**src/rtl/thermal_tx_scheduler.sv**
```systemverilog
`default_nettype none
// ============================================================================
// Module      : thermal_tx_scheduler
// Description : Slot-timed scheduler for a thermal covert-channel transmitter.
//               It sends a preamble, then the data byte MSB first, then an
//               optional parity slot, then a heater-off guard slot.
//               Define THERMAL_TX_PARITY_EN to add the even-parity slot.
// Revision    : 1.0 - initial release
// ============================================================================
module thermal_tx_scheduler #(
    parameter logic [31:0] SLOT_CYCLES  = 32'd720_000_000,
    parameter logic [31:0] GUARD_CYCLES = 32'd120_000_000,
    parameter int unsigned PRE_LEN      = 4,
    parameter logic [7:0]  PRE_PATTERN  = 8'b0000_1010
) (
    input  logic        clk,
    input  logic        reset,
    input  logic [7:0]  tx_data,
    input  logic        tx_valid,
    output logic        tx_ready,
    input  logic        abort,
    output logic        heater_en,
    output logic        slot_strobe,
    output logic        busy,
    output logic [3:0]  bit_index,
    output logic [15:0] frames_sent
);

    typedef enum logic [2:0] {
        ST_IDLE     = 3'd0,
        ST_PREAMBLE = 3'd1,
        ST_DATA     = 3'd2,
`ifdef THERMAL_TX_PARITY_EN
        ST_PARITY   = 3'd3,
`endif
        ST_GUARD    = 3'd4
    } state_t;

    localparam logic [31:0] c_slot_last  = SLOT_CYCLES - 32'd1;
    localparam logic [31:0] c_guard_last = GUARD_CYCLES - 32'd1;
    localparam logic [2:0]  c_pre_top    = 3'(PRE_LEN - 1);

    state_t      r_state;
    state_t      w_state_nx;
    logic [31:0] r_slot_cnt;
    logic [31:0] w_slot_cnt_nx;
    logic [3:0]  r_bit_index;
    logic [3:0]  w_bit_index_nx;
    logic [7:0]  r_byte;
    logic [7:0]  w_byte_nx;
    logic        r_heater;
    logic        w_heater_nx;
    logic [15:0] r_frames;
    logic [15:0] w_frames_nx;

    logic        w_busy;
    logic        w_slot_last;
    logic        w_accept;
    logic [2:0]  w_idx_dec;

    assign w_busy      = (r_state != ST_IDLE);
    assign w_slot_last = (r_state == ST_GUARD) ? (r_slot_cnt == c_guard_last)
                                               : (r_slot_cnt == c_slot_last);
    assign tx_ready    = (r_state == ST_IDLE) && !abort && !reset;
    assign w_accept    = tx_valid && tx_ready;
    assign w_idx_dec   = r_bit_index[2:0] - 3'd1;

    assign heater_en   = r_heater;
    assign slot_strobe = w_busy && w_slot_last;
    assign busy        = w_busy;
    assign bit_index   = r_bit_index;
    assign frames_sent = r_frames;

    always_ff @(posedge clk) begin
        if (reset) begin
            r_state     <= ST_IDLE;
            r_slot_cnt  <= 32'd0;
            r_bit_index <= 4'd0;
            r_byte      <= 8'd0;
            r_heater    <= 1'b0;
            r_frames    <= 16'd0;
        end else begin
            r_state     <= w_state_nx;
            r_slot_cnt  <= w_slot_cnt_nx;
            r_bit_index <= w_bit_index_nx;
            r_byte      <= w_byte_nx;
            r_heater    <= w_heater_nx;
            r_frames    <= w_frames_nx;
        end
    end

    // The heater register is loaded with the bit of the slot being entered,
    // so heater_en changes in the same cycle as the state.
    always_comb begin
        w_state_nx     = r_state;
        w_slot_cnt_nx  = r_slot_cnt;
        w_bit_index_nx = r_bit_index;
        w_byte_nx      = r_byte;
        w_heater_nx    = r_heater;
        w_frames_nx    = r_frames;

        if (w_busy) begin
            w_slot_cnt_nx = w_slot_last ? 32'd0 : r_slot_cnt + 32'd1;
        end

        case (r_state)
            ST_IDLE: begin
                if (w_accept) begin
                    w_byte_nx      = tx_data;
                    w_state_nx     = ST_PREAMBLE;
                    w_slot_cnt_nx  = 32'd0;
                    w_bit_index_nx = {1'b0, c_pre_top};
                    w_heater_nx    = PRE_PATTERN[c_pre_top];
                end
            end
            ST_PREAMBLE: begin
                if (w_slot_last) begin
                    if (r_bit_index == 4'd0) begin
                        w_state_nx     = ST_DATA;
                        w_bit_index_nx = 4'd7;
                        w_heater_nx    = r_byte[7];
                    end else begin
                        w_bit_index_nx = {1'b0, w_idx_dec};
                        w_heater_nx    = PRE_PATTERN[w_idx_dec];
                    end
                end
            end
            ST_DATA: begin
                if (w_slot_last) begin
                    if (r_bit_index == 4'd0) begin
`ifdef THERMAL_TX_PARITY_EN
                        w_state_nx     = ST_PARITY;
                        w_bit_index_nx = 4'd0;
                        w_heater_nx    = ^r_byte;
`else
                        w_state_nx     = ST_GUARD;
                        w_bit_index_nx = 4'd0;
                        w_heater_nx    = 1'b0;
`endif
                    end else begin
                        w_bit_index_nx = {1'b0, w_idx_dec};
                        w_heater_nx    = r_byte[w_idx_dec];
                    end
                end
            end
`ifdef THERMAL_TX_PARITY_EN
            ST_PARITY: begin
                if (w_slot_last) begin
                    w_state_nx     = ST_GUARD;
                    w_bit_index_nx = 4'd0;
                    w_heater_nx    = 1'b0;
                end
            end
`endif
            ST_GUARD: begin
                if (w_slot_last) begin
                    w_state_nx  = ST_IDLE;
                    w_frames_nx = r_frames + 16'd1;
                end
            end
            default: begin
                w_state_nx     = ST_IDLE;
                w_slot_cnt_nx  = 32'd0;
                w_bit_index_nx = 4'd0;
                w_heater_nx    = 1'b0;
            end
        endcase

        // Abort drops the frame outright; the frame counter is not advanced.
        if (abort && w_busy) begin
            w_state_nx     = ST_IDLE;
            w_slot_cnt_nx  = 32'd0;
            w_bit_index_nx = 4'd0;
            w_heater_nx    = 1'b0;
            w_frames_nx    = r_frames;
        end
    end

endmodule
`default_nettype wire
```
**config.mk**
```make
export PLATFORM = ihp-sg13g2
export DESIGN_NAME = thermal_tx_scheduler
export DESIGN_NICKNAME = d
export VERILOG_FILES = /design/src/rtl/thermal_tx_scheduler.sv
export SDC_FILE = /design/constraint.sdc
export NUM_CORES = 1
export LEC_CHECK = 0
export BUFFER_PORTS_ARGS = -buffer_cell sg13g2_buf_4
export CAP_MARGIN = 20
export CORE_AREA = 25 25 138 141
export CTS_CLUSTER_SIZE = 5
export DETAILED_ROUTE_END_ITERATION = 10
export DIE_AREA = 0 0 163 166
export HOLD_SLACK_MARGIN = 0.02
export PLACE_DENSITY_LB_ADDON = 0.05
export SETUP_SLACK_MARGIN = 0.4
export SLEW_MARGIN = 5
export SYNTH_ARGS = -nofsm -noshare
export SYNTH_HDL_FRONTEND = slang
export SYNTH_SLANG_ARGS = --single-unit
```
**constraint.sdc**
```tcl
create_clock -name clk -period 3.4 [get_ports clk]
set_input_delay 0.34 -clock clk [delete_from_list [all_inputs] [get_ports clk]]
set_output_delay 0.34 -clock clk [all_outputs]
set_load 0.01 [all_outputs]
```
==> results of run 1 <==
[how the worst min path moves through the flow]
stage                end  slack, ns  depth (start not counted)
6_report       r_byte[3]       0.18                          3
5_1_grt        r_byte[1]       0.16                          3
4_1_cts        r_byte[3]       0.17                          3
3_5_place_dp   r_byte[3]       0.30                          2
3_3_place_gp   r_byte[3]       0.29                          2
2_1_floorplan  r_byte[6]       0.28                          2
[cell usage in the layout (no fill, tap or decap), types with 9 or more instances in the layout]
cell type  count
nand2b_1       9
nand3_1       20
nand4_1       12
buf_4         35
a21oi_1       37
dfrbpq_1      63
nor3_1        19
inv_1         23
buf_1         17
nand2_1       48
or3_1          9
nor4_1        11
and2_1         9
xor2_1        13
or2_1          9
tiehi         63
o21ai_1       20
buf_8         16
xnor2_1       17
nor2_1        52
[area by class of cell]
type / instances / area [um2] / share of cell area (%)
multi-input cells: 327 / 3235 / 40.75
clock buffers: 17 / 391.9 / 4.937
tie cells: 64 / 464.5 / 5.851
clock inverters: 1 / 5.443 / 0.06857
repair buffers: 51 / 616.9 / 7.771
flip-flops and latches: 63 / 3086 / 38.88
inverters: 24 / 137.9 / 1.737
[registers in the layout (all words and copies together) (netlist names)]
register and cells:
r_slot_cnt 32, frames_sent 16, r_byte 8, bit_index 3, r_state 3, heater_en 1
[critical path, cell delays in order, from the launching register on]
cell and delay (ns):
dfrbpq_1 0.22, buf_1 0.15, or2_2 0.19, nor4_1 0.15, a22oi_1 0.20, nor4_1 0.25
buf_4 0.17
[power by group through the flow]
| stage | clock, uW | combinational, uW | sequential [uW] |
|---|---|---|---|
| 6_report | 563 | 331 | 1070 |
| 3_5_place_dp | 0 | 327 | 1080 |
| 5_1_grt | 610 | 368 | 1070 |
| 3_3_place_gp | 0 | 330 | 1080 |
| 2_1_floorplan | 0 | 268 | 1070 |
| 4_1_cts | 577 | 329 | 1070 |
[synthesized netlist by cell type (2+ instances only)]
library cell / n / area share, %
nor3_1: 19 / 2.5
nand2_1: 48 / 5.1
o21ai_1: 20 / 2.7
and3_1: 2 / 0.37
nor3_2: 2 / 0.48
a21o_1: 5 / 0.93
nand2b_1: 9 / 1.2
buf_8: 3 / 1.0
xor2_1: 13 / 2.8
mux2_1: 8 / 2.1
or4_1: 2 / 0.42
and2_1: 9 / 1.2
a21oi_1: 37 / 4.9
or2_1: 9 / 1.2
inv_1: 22 / 1.8
buf_2: 7 / 0.93
nand3_1: 20 / 2.7
nor2b_1: 7 / 0.93
xnor2_1: 17 / 3.6
nor2_1: 52 / 5.5
a22oi_1: 3 / 0.48
or3_1: 9 / 1.7
buf_1: 14 / 1.5
nand4_1: 12 / 1.9
a221oi_1: 6 / 1.3
nor4_2: 3 / 0.95
nor4_1: 11 / 1.8
buf_4: 6 / 1.3
dfrbpq_1: 63 / 45
[metal layers]
| layer | routed length, um | GRT usage [%] |
|---|---|---|
| Metal5 | 0 | 0 |
| Metal4 | 349 | 0.04908 |
| Metal3 | 5152 | 9.775 |
| Metal2 | 6359 | 16.10 |
[kinds of logic after synthesis]
kind of cell,count (synthesis)
other,2
buffers and inverters,55
muxes,8
DFF,63
AOI/OAI and AO/OA,71
xor gates and xnor gates,30
and+or+nand+nor,218
[stage by stage]
stage	util, %	hold slack (ns)	cell area, um2	cells	worst slack (ns)
3_5_place_dp	59.20	0.2974	7541	529	1.560
2_1_floorplan	-	0.2755	7292	509	1.876
3_3_place_gp	59.20	0.2885	7541	529	1.619
4_1_cts	62.32	0.1693	7938	547	1.403
6_report	62.32	0.1801	7938	547	1.394
5_1_grt	62.32	0.1601	7938	547	1.259
==> flow_metrics.env, run 1 <==
export IMPL_antenna_found_initial=0
export IMPL_core_area_um2=12740
export IMPL_finalMaxSlewViolations=0
export IMPL_seqPwrFrac_pct=54.5
export IMPL_ant_nets=0
export IMPL_violations="fanout limit"
export IMPL_cts_buffer_depth=2
export IMPL_gp_congestion=0.5204
export IMPL_portBuffers=34
export IMPL_p_total_uw=1964
export IMPL_ys_warn_count=1
export IMPL_drtIter0Drc=175
export IMPL_p_int_uw=1530
export IMPL_die_w_um=163
export IMPL_synth_distinct_cells=38
export IMPL_fmax_ghz=0.4985
export IMPL_power_density_nw_per_um2=247.5
export IMPL_area_growth_pct=16.02
export IMPL_setup_tns_ns=0
export IMPL_row_count=30
export IMPL_cts_tree="built"
export IMPL_rr_startpoint="r_state[0]"
export IMPL_synth_flop_cell="dfrbpq_1"
export IMPL_start_util_pct=53.72
export IMPL_ys_ff_latch=63
export IMPL_min_from="tx_data[3]"
export IMPL_fin_crit_sh_pct=59.00
export IMPL_final_hold_viol_count=0
export IMPL_clk_latency_ns=0.33
export IMPL_synth_compound_area_share_pct=10.23
export IMPL_syn_inst=447
export IMPL_synth_comb_area_leader="simple AND/OR/NAND/NOR gates"
export IMPL_tightest_slew_ns=0.3234
export IMPL_cts_htree_levels=4
export IMPL_cp_endpoint="slot_strobe"
export IMPL_clkPwrFrac_pct=28.7
export IMPL_slew_headroom_pct=87.10
export IMPL_finClkSkew_ns=0.004577
export IMPL_r2r_end="r_slot_cnt[26]"
export IMPL_cts_root_buffer="buf_4"
export IMPL_grt_pass1_vias=3225
export IMPL_cts_sinks=63
export IMPL_tap_cells=0
export IMPL_ctsHoldBuffers=0
export IMPL_swShare_pct=22.10
export IMPL_run_status="finished, violations left"
export IMPL_drive_gt1_share_pct=10.97
export IMPL_synth_area_mux_share_pct=2.121
export IMPL_cts_resized=0
export IMPL_startpoint="r_state[0]"
export IMPL_final_setup_viol_count=0
export IMPL_crit_fanout=7
export IMPL_syn_avg_cell_area_um2=15.31
export IMPL_grt_pass1_wl_um=19940
export IMPL_grt_overflow_total=0
export IMPL_fin_nets=560
export IMPL_switching_power_uw=434.2
export IMPL_grt_max_degree=17
export IMPL_syn_area_um2=6842
export IMPL_critPathLaunchType="flop"
export IMPL_synth_simple_area_share_pct=28.56
export IMPL_synth_yosys_seq_area_share_pct=45.11
export IMPL_fillers=686
export IMPL_worstPathArrival_ns=1.67
export IMPL_die_area_um2=27060
export IMPL_rrSetupSlack_ns=1.53
export IMPL_rsz0062_at_grt="false"
export IMPL_drt_total_wl_um=11860
export IMPL_layout_min_cycle_time_ns=2.006
export IMPL_cts_buffers_inserted=17
export IMPL_avgViaCountPerCell=5.797
export IMPL_hp_class="in -> reg"
export IMPL_peakVddDrop_v=0.003028
export IMPL_maxCapViolations=0
export IMPL_drc_errors=0
export IMPL_dp_hpwl_um=9302
export IMPL_routedWlPerCell_um=21.69
export IMPL_synthXorXnorAreaFrac_pct=6.364
export IMPL_power_leakage_uw=0.3336
export IMPL_die_y_um=166
export IMPL_first_pass_iters=4
export IMPL_cts_setup_buffers=0
export IMPL_clk_pin_slew_ns=0.03
export IMPL_n_antenna_cell=0
export IMPL_critical_path_class="reg -> out"
export IMPL_grt_usage_pct=6.323
export IMPL_crit_path_end_kind="primary output"
export IMPL_rr_worst_depth=9
export IMPL_cp_required_ns=3.06
export IMPL_io_pins=36
export IMPL_drv_fanout=1
export IMPL_pwr_share_comb_pct=16.9
export IMPL_vias=3171
No activity file was read; power rests on OpenSTA's default activity.
==> run 2: changes to the inputs <==
--- a/config.mk
+++ b/config.mk
@@ -7,10 +7,10 @@
 export LEC_CHECK = 0
 export BUFFER_PORTS_ARGS = -buffer_cell sg13g2_buf_4
 export CAP_MARGIN = 20
-export CORE_AREA = 25 25 138 141
+export CORE_AREA = 25 25 139 142
 export CTS_CLUSTER_SIZE = 5
 export DETAILED_ROUTE_END_ITERATION = 10
-export DIE_AREA = 0 0 163 166
+export DIE_AREA = 0 0 164 167
 export HOLD_SLACK_MARGIN = 0.02
 export PLACE_DENSITY_LB_ADDON = 0.05
 export SETUP_SLACK_MARGIN = 0.4
==> constraint.sdc (replaced) <==
create_clock -name clk -period 1.8 [get_ports clk]
set_input_delay 0.18 -clock clk [delete_from_list [all_inputs] [get_ports clk]]
set_output_delay 0.18 -clock clk [all_outputs]
set_load 0.01 [all_outputs]
==> run 2 against run 1 <==
Compared with the run above:
- the run still ends with fanout limit unresolved
- clock power up 110%
- worst setup slack worse by 1.1 ns
- sequential cell count unchanged
- die area up 1.2%
- first-iteration DRC count is 59% higher
- total power up 100%
- combinational power grew 130%
- clock-buffer cell count up 14
- routed wire length is 14% higher
- cell count rose by 16%
- largest power group unchanged
==> flow_metrics.env, run 2 (synthesis results as in run 1) <==
export IMPL_row_count=30
export IMPL_final_setup_viol_count=0
export IMPL_path_cells="or2_2 > buf_2 > nor4_2 > a22oi_1 > or4_1 > buf_2 > nor3_2 > mux2_1"
export IMPL_top_register="r_slot_cnt"
export IMPL_slew_headroom_pct=87.49
export IMPL_io_pins=36
export IMPL_cts_tree="built"
export IMPL_grt_pass1_vias=3482
export IMPL_worstPathArrival_ns=1.70
export IMPL_routedWlPerCell_um=21.37
export IMPL_die_w_um=164
export IMPL_pre_cts_ws_ns=0.1619
export IMPL_cts_buffer_depth=2
export IMPL_layout_commonest_cell="buf_1"
export IMPL_critPathLaunchType="flop"
export IMPL_setup_tns_ns=0
export IMPL_rsz0062_at_grt="true"
export IMPL_gp_congestion=0.5008
export IMPL_grt_pass1_wl_um=20960
export IMPL_run_status="finished, violations left"
export IMPL_power_density_nw_per_um2=430.2
export IMPL_path_delay_family="simple AND/OR/NAND/NOR gates"
export IMPL_hp_class="in -> reg"
export IMPL_die_area_um2=27390
export IMPL_tightest_slew_ns=0.3137
export IMPL_violations="fanout limit"
export IMPL_fin_nets=632
export IMPL_finClkSkew_ns=0.006580
export IMPL_use_metal2_pct=17.58
export IMPL_worst_path_buf_inv=2
export IMPL_cts_sinks=63
export IMPL_grt_busiest_layer="Metal2"
export IMPL_finalMaxSlewViolations=0
export IMPL_setup_ws_ns=0.3100
export IMPL_die_y_um=167
export IMPL_core_area_um2=12850
export IMPL_maxCapViolations=0
export IMPL_fin_hold_ws_ns=0.1261
export IMPL_drtIter0Drc=278
export IMPL_p_total_uw=3966
export IMPL_antenna_found_initial=0
export IMPL_crit_fanout=5
export IMPL_metal4_usage_pct=0.1462
export IMPL_layout_min_cycle_time_ns=1.490
export IMPL_area_growth_pct=34.74
export IMPL_drive_gt1_share_pct=25.75
export IMPL_cp_required_ns=2.01
export IMPL_cts_htree_levels=4
export IMPL_n_antenna_cell=0
export IMPL_tap_cells=0
export IMPL_vias=3560
export IMPL_power_leakage_uw=0.2877
export IMPL_drv_fanout=1
export IMPL_largest_reg_flops=32
export IMPL_use_metal3_pct=9.658
export IMPL_slowest_stage="or4_1"
export IMPL_cts_buffers_inserted=17
export IMPL_drc_errors=0
export IMPL_portBuffers=34
export IMPL_crit_top_cell="buf_2"
export IMPL_avgViaCountPerCell=5.624
export IMPL_grt_max_degree=17
export IMPL_dp_hpwl_um=9315
export IMPL_final_hold_viol_count=0
export IMPL_ant_nets=0
export IMPL_rrSetupSlack_ns=0.31
export IMPL_cts_root_buffer="buf_4"
export IMPL_peakVddDrop_v=0.009115
export IMPL_first_pass_iters=4
export IMPL_fmax_ghz=0.6711
export IMPL_grt_overflow_total=0
export IMPL_clk_pin_slew_ns=0.03
export IMPL_clk_latency_ns=0.33
export IMPL_drt_total_wl_um=13530
export IMPL_grt_usage_pct=6.642
export IMPL_crit_path_end_kind="flop"
export IMPL_max_stage_delay_ns=0.28
export IMPL_fin_crit_sh_pct=82.78
export IMPL_layout_common_cells="buf_1, tiehi, nor2_1"
export IMPL_critical_path_class="reg -> reg"
export IMPL_start_util_pct=53.26
-- run 2: cell types whose count changed in the layout (fill, tap and decap cells not counted), moves of 10 or more --
cell and change:
buf_1 +51, nor3_2 +11, dfrbpq_1 -24, dfrbpq_2 +24
nor4_2 +10, nor3_1 -11, buf_2 +12, buf_8 +11
nor4_1 -10
-- run 2: path summary, 6_finish.rpt --
kind              start               to  cells after the start
max          r_state[1]  frames_sent[13]                      8
min               reset   r_slot_cnt[31]                      3
max reg2reg  r_state[1]  frames_sent[13]                      8
min reg2reg   r_byte[6]        r_byte[6]                      2
-- run 2: stage by stage --
stage / instance area (um2) / cells / util [%]
final: 9219 / 633 / 71.77
after global routing: 9219 / 633 / 71.77
after CTS: 8698 / 608 / 67.71
after detailed placement: 7597 / 534 / 59.14
after global placement: 7597 / 534 / 59.14
after floorplan: 7317 / 509 / -
-- run 2: area by class of cell --
class,count,area [um2]
Sequential cell,63,3130
Fill cell,580,3627
Tie cell,64,464.5
Clock buffer,31,493.5
Timing Repair Buffer,123,1442
Multi-Input combinational cell,327,3542
Inverter,24,141.5
Clock inverter,1,5.443
-- run 2: power breakdown --
group | internal, uW | total (uW) | switching (uW)
Combinational | 315 | 757 | 442
Sequential | 1990 | 2030 | 47.1
Clock | 757 | 1170 | 417
Total | 3060 | 3970 | 906
-- run 2: metal layers --
| metal | vias up | routed length [um] |
|---|---|---|
| Metal1 | 1861 | - |
| Metal2 | 1575 | 7478 |
| Metal3 | 121 | 5302 |
| Metal4 | 3 | 690 |
| Metal5 | - | 59 |
-- run 2: worst reg2reg max path: stages, from the launching register on --
cell and delay (ns):
dfrbpq_2 0.21, or2_2 0.16, buf_2 0.09, nor4_2 0.13
a22oi_1 0.12, or4_1 0.28, buf_2 0.12, nor3_2 0.10
mux2_1 0.17
-- run 2: repair_timing --
item,4_1_cts,5_1_grt
gates resized for setup,48,61
pin swaps,27,29
setup endpoints to repair,44,51
hold buffers,7,1
hold endpoints to repair,7,1
setup buffers,35,24
==> run 3: changes to the inputs <==
--- a/config.mk
+++ b/config.mk
@@ -5,12 +5,13 @@
 export SDC_FILE = /design/constraint.sdc
 export NUM_CORES = 1
 export LEC_CHECK = 0
+export ABC_AREA = 1
 export BUFFER_PORTS_ARGS = -buffer_cell sg13g2_buf_4
 export CAP_MARGIN = 20
-export CORE_AREA = 25 25 139 142
+export CORE_AREA = 25 25 134 137
 export CTS_CLUSTER_SIZE = 5
 export DETAILED_ROUTE_END_ITERATION = 10
-export DIE_AREA = 0 0 164 167
+export DIE_AREA = 0 0 159 162
 export HOLD_SLACK_MARGIN = 0.02
 export PLACE_DENSITY_LB_ADDON = 0.05
 export SETUP_SLACK_MARGIN = 0.4
==> constraint.sdc (replaced) <==
create_clock -name clk -period 1.47 [get_ports clk]
set_input_delay 0.147 -clock clk [delete_from_list [all_inputs] [get_ports clk]]
set_output_delay 0.147 -clock clk [all_outputs]
set_load 0.01 [all_outputs]
==> run 3 against run 2 <==
Compared with the run above:
- first-iteration DRC count grew 12%
- sequential share of layout area shrank 2.3 points
- largest power group unchanged
- critical path type is now reg -> out
- sequential power grew 24%
- utilization grew 11 points
- the run ends with fanout limit, setup timing unresolved
- largest cell class unchanged
==> flow_metrics.env, run 3 <==
export IMPL_run_status="finished, violations left"
export IMPL_violations="fanout limit, setup timing"
export IMPL_ys_warn_count=1
export IMPL_layout_commonest_cell="buf_1"
export IMPL_routedWlPerCell_um=20.40
export IMPL_start_util_pct=53.19
export IMPL_cp_required_ns=1.32
export IMPL_first_pass_iters=5
export IMPL_die_w_um=159
export IMPL_critPathLaunchType="flop"
export IMPL_path_cells="inv_1 > nor4_1 > nand3_1 > o21ai_1 > nand3_1 > buf_1 > buf_2 > nor2_2 > buf_2 > buf_8"
export IMPL_cts_buffer_depth=2
export IMPL_n_antenna_cell=0
export IMPL_fillers=466
export IMPL_rsz0062_at_grt="true"
export IMPL_fmax_ghz=0.6067
export IMPL_synth_simple_area_share_pct=32.07
export IMPL_final_hold_viol_count=0
export IMPL_cts_root_buffer="buf_4"
export IMPL_tightest_slew_ns=0.2319
export IMPL_syn_area_um2=6325
export IMPL_clk_latency_ns=0.33
export IMPL_synth_compound_area_share_pct=9.924
export IMPL_gp_congestion=0.4983
export IMPL_fin_crit_sh_pct=112.1
export IMPL_fin_hold_ws_ns=0.04798
export IMPL_max_stage_delay_ns=0.22
export IMPL_final_setup_viol_count=41
export IMPL_synth_top_cells_by_area="dfrbpq_1, nor2_1, nor3_1"
export IMPL_crit_fanout=2
export IMPL_synth_distinct_cells=30
export IMPL_antenna_found_initial=0
export IMPL_finClkSkew_ns=0.004343
export IMPL_power_leakage_uw=0.2023
export IMPL_drv_fanout=1
export IMPL_largest_reg_flops=32
export IMPL_pre_cts_ws_ns=-0.1600
export IMPL_grt_pass1_wl_um=23320
export IMPL_synth_area_mux_share_pct=0
export IMPL_grt_pass1_vias=3833
export IMPL_grt_overflow_total=0
export IMPL_ant_nets=0
export IMPL_synthXorXnorAreaFrac_pct=1.377
export IMPL_vias=4047
export IMPL_fin_nets=753
export IMPL_die_area_um2=25760
export IMPL_syn_avg_cell_area_um2=13.96
export IMPL_setup_tns_ns=-3.675
export IMPL_clk_pin_slew_ns=0.03
export IMPL_cts_tree="built"
export IMPL_cts_htree_levels=4
export IMPL_hp_class="in -> reg"
export IMPL_dp_hpwl_um=10970
export IMPL_row_count=29
export IMPL_maxCapViolations=0
export IMPL_core_area_um2=11890
export IMPL_tap_cells=0
export IMPL_io_pins=36
export IMPL_synth_top_area_share_pct=48.80
export IMPL_synth_comb_area_leader="simple AND/OR/NAND/NOR gates"
export IMPL_grt_usage_pct=7.746
export IMPL_grt_max_degree=17
export IMPL_critical_path_class="reg -> out"
export IMPL_cts_sinks=63
export IMPL_drtIter0Drc=312
export IMPL_syn_inst=453
export IMPL_synth_flop_cell="dfrbpq_1"
export IMPL_avgViaCountPerCell=5.367
export IMPL_setup_ws_ns=-0.1782
export IMPL_synth_most_common_cell="inv_1"
export IMPL_layout_min_cycle_time_ns=1.648
export IMPL_fin_cells=754
export IMPL_power_density_nw_per_um2=559.0
export IMPL_drive_gt1_share_pct=27.06
export IMPL_slew_headroom_pct=90.75
export IMPL_placed_cells_incl_taps=663
export IMPL_drt_total_wl_um=15380
export IMPL_ys_top_cells_by_count="inv_1, nor2_1, dfrbpq_1, nor3_1, nand2_1"
export IMPL_crit_path_end_kind="primary output"
export IMPL_cts_buffers_inserted=17
export IMPL_ys_ff_latch=63
export IMPL_layout_common_cells="buf_1, inv_1, tiehi"
export IMPL_area_growth_pct=54.82
export IMPL_synth_yosys_seq_area_share_pct=48.80
export IMPL_top_register="r_slot_cnt"
export IMPL_synth_top_area_cell="dfrbpq_1"
export IMPL_peakVddDrop_v=0.01145
export IMPL_portBuffers=34
export IMPL_worstPathArrival_ns=1.50
export IMPL_die_y_um=162
export IMPL_finalMaxSlewViolations=0
export IMPL_drc_errors=0
export IMPL_slowest_stage="nor4_1"
==> run 3: cell count changes in the layout (fill, tap and decap cells not counted), moves of 13 or more <==
| cell | change |
|---|---|
| nor2_2 | +15 |
| dfrbpq_2 | -15 |
| buf_2 | +17 |
| nor3_2 | +19 |
| inv_1 | +44 |
| buf_1 | +79 |
| dfrbpq_1 | +15 |
| nor3_1 | +13 |
==> run 3: final cells by class <==
class	count	area (um2)	share of cell area, %
clock buffers	31	493.5	5.040
clock inverters	1	5.443	0.05559
inverters	79	464.5	4.743
multi-input cells	303	3143	32.09
flip-flops and latches	63	3103	31.68
tie cells	64	464.5	4.743
repair buffers	213	2119	21.64
==> run 3: cell families (layout without fill, tap and decap cells) <==
logic type	count (synthesis)	in the layout
other	2	64
and+or+nand+nor	232	232
buffers and inverters	85	324
xor gates and xnor gates	6	6
AOI/OAI and AO/OA	65	65
DFF	63	63
==> run 3: per-stage QoR <==
step,area [um2],utilization [%],total power (uW)
2_1_floorplan,6884,-,3145
3_5_place_dp,8190,68.87,3548
3_3_place_gp,8190,68.87,3522
5_1_grt,9792,82.35,5721
4_1_cts,9106,76.58,5171
6_report,9792,82.35,5474
==> run 3: power by group <==
part | switching (uW) | internal (uW) | total, uW
logic | 822 | 685 | 1510
registers | 42.5 | 2470 | 2510
clock network | 531 | 928 | 1460
total | 1400 | 4080 | 5470
==> run 3: worst paths after layout <==
check                 startpoint             end  slack (ns)  cells past startpoint
setup reg to reg      r_state[0]  r_slot_cnt[30]       -0.17                     14
hold reg to reg        r_byte[7]       r_byte[7]        0.30                      2
setup / recovery  r_slot_cnt[29]     slot_strobe       -0.18                     10
hold / removal        tx_data[7]       r_byte[7]        0.05                      3
==> run 3: what timing repair did <==
| action | 4_1_cts | 5_1_grt |
|---|---|---|
| setup buffers | 24 | 29 |
| gates resized for setup | 36 | 90 |
| setup endpoints to repair | 65 | 66 |
| hold buffers | 6 | 0 |
| endpoints found under the hold margin | 8 | 0 |
| pin swaps | 11 | 32 |
==> run 3: worst max-delay path, delay by kind of cell, from the launching register on <==
kind	cells	cell delay, ns
simple gates	4	0.53
buf+inv	5	0.38
flops	1	0.19
compound gates	1	0.08
==> run 3: per-layer routing <==
metal / wire (um) / track usage [%]
Metal2: 8618 / 21.20
Metal3: 5910 / 11.04
Metal4: 846 / 0
Metal5: 7 / 0
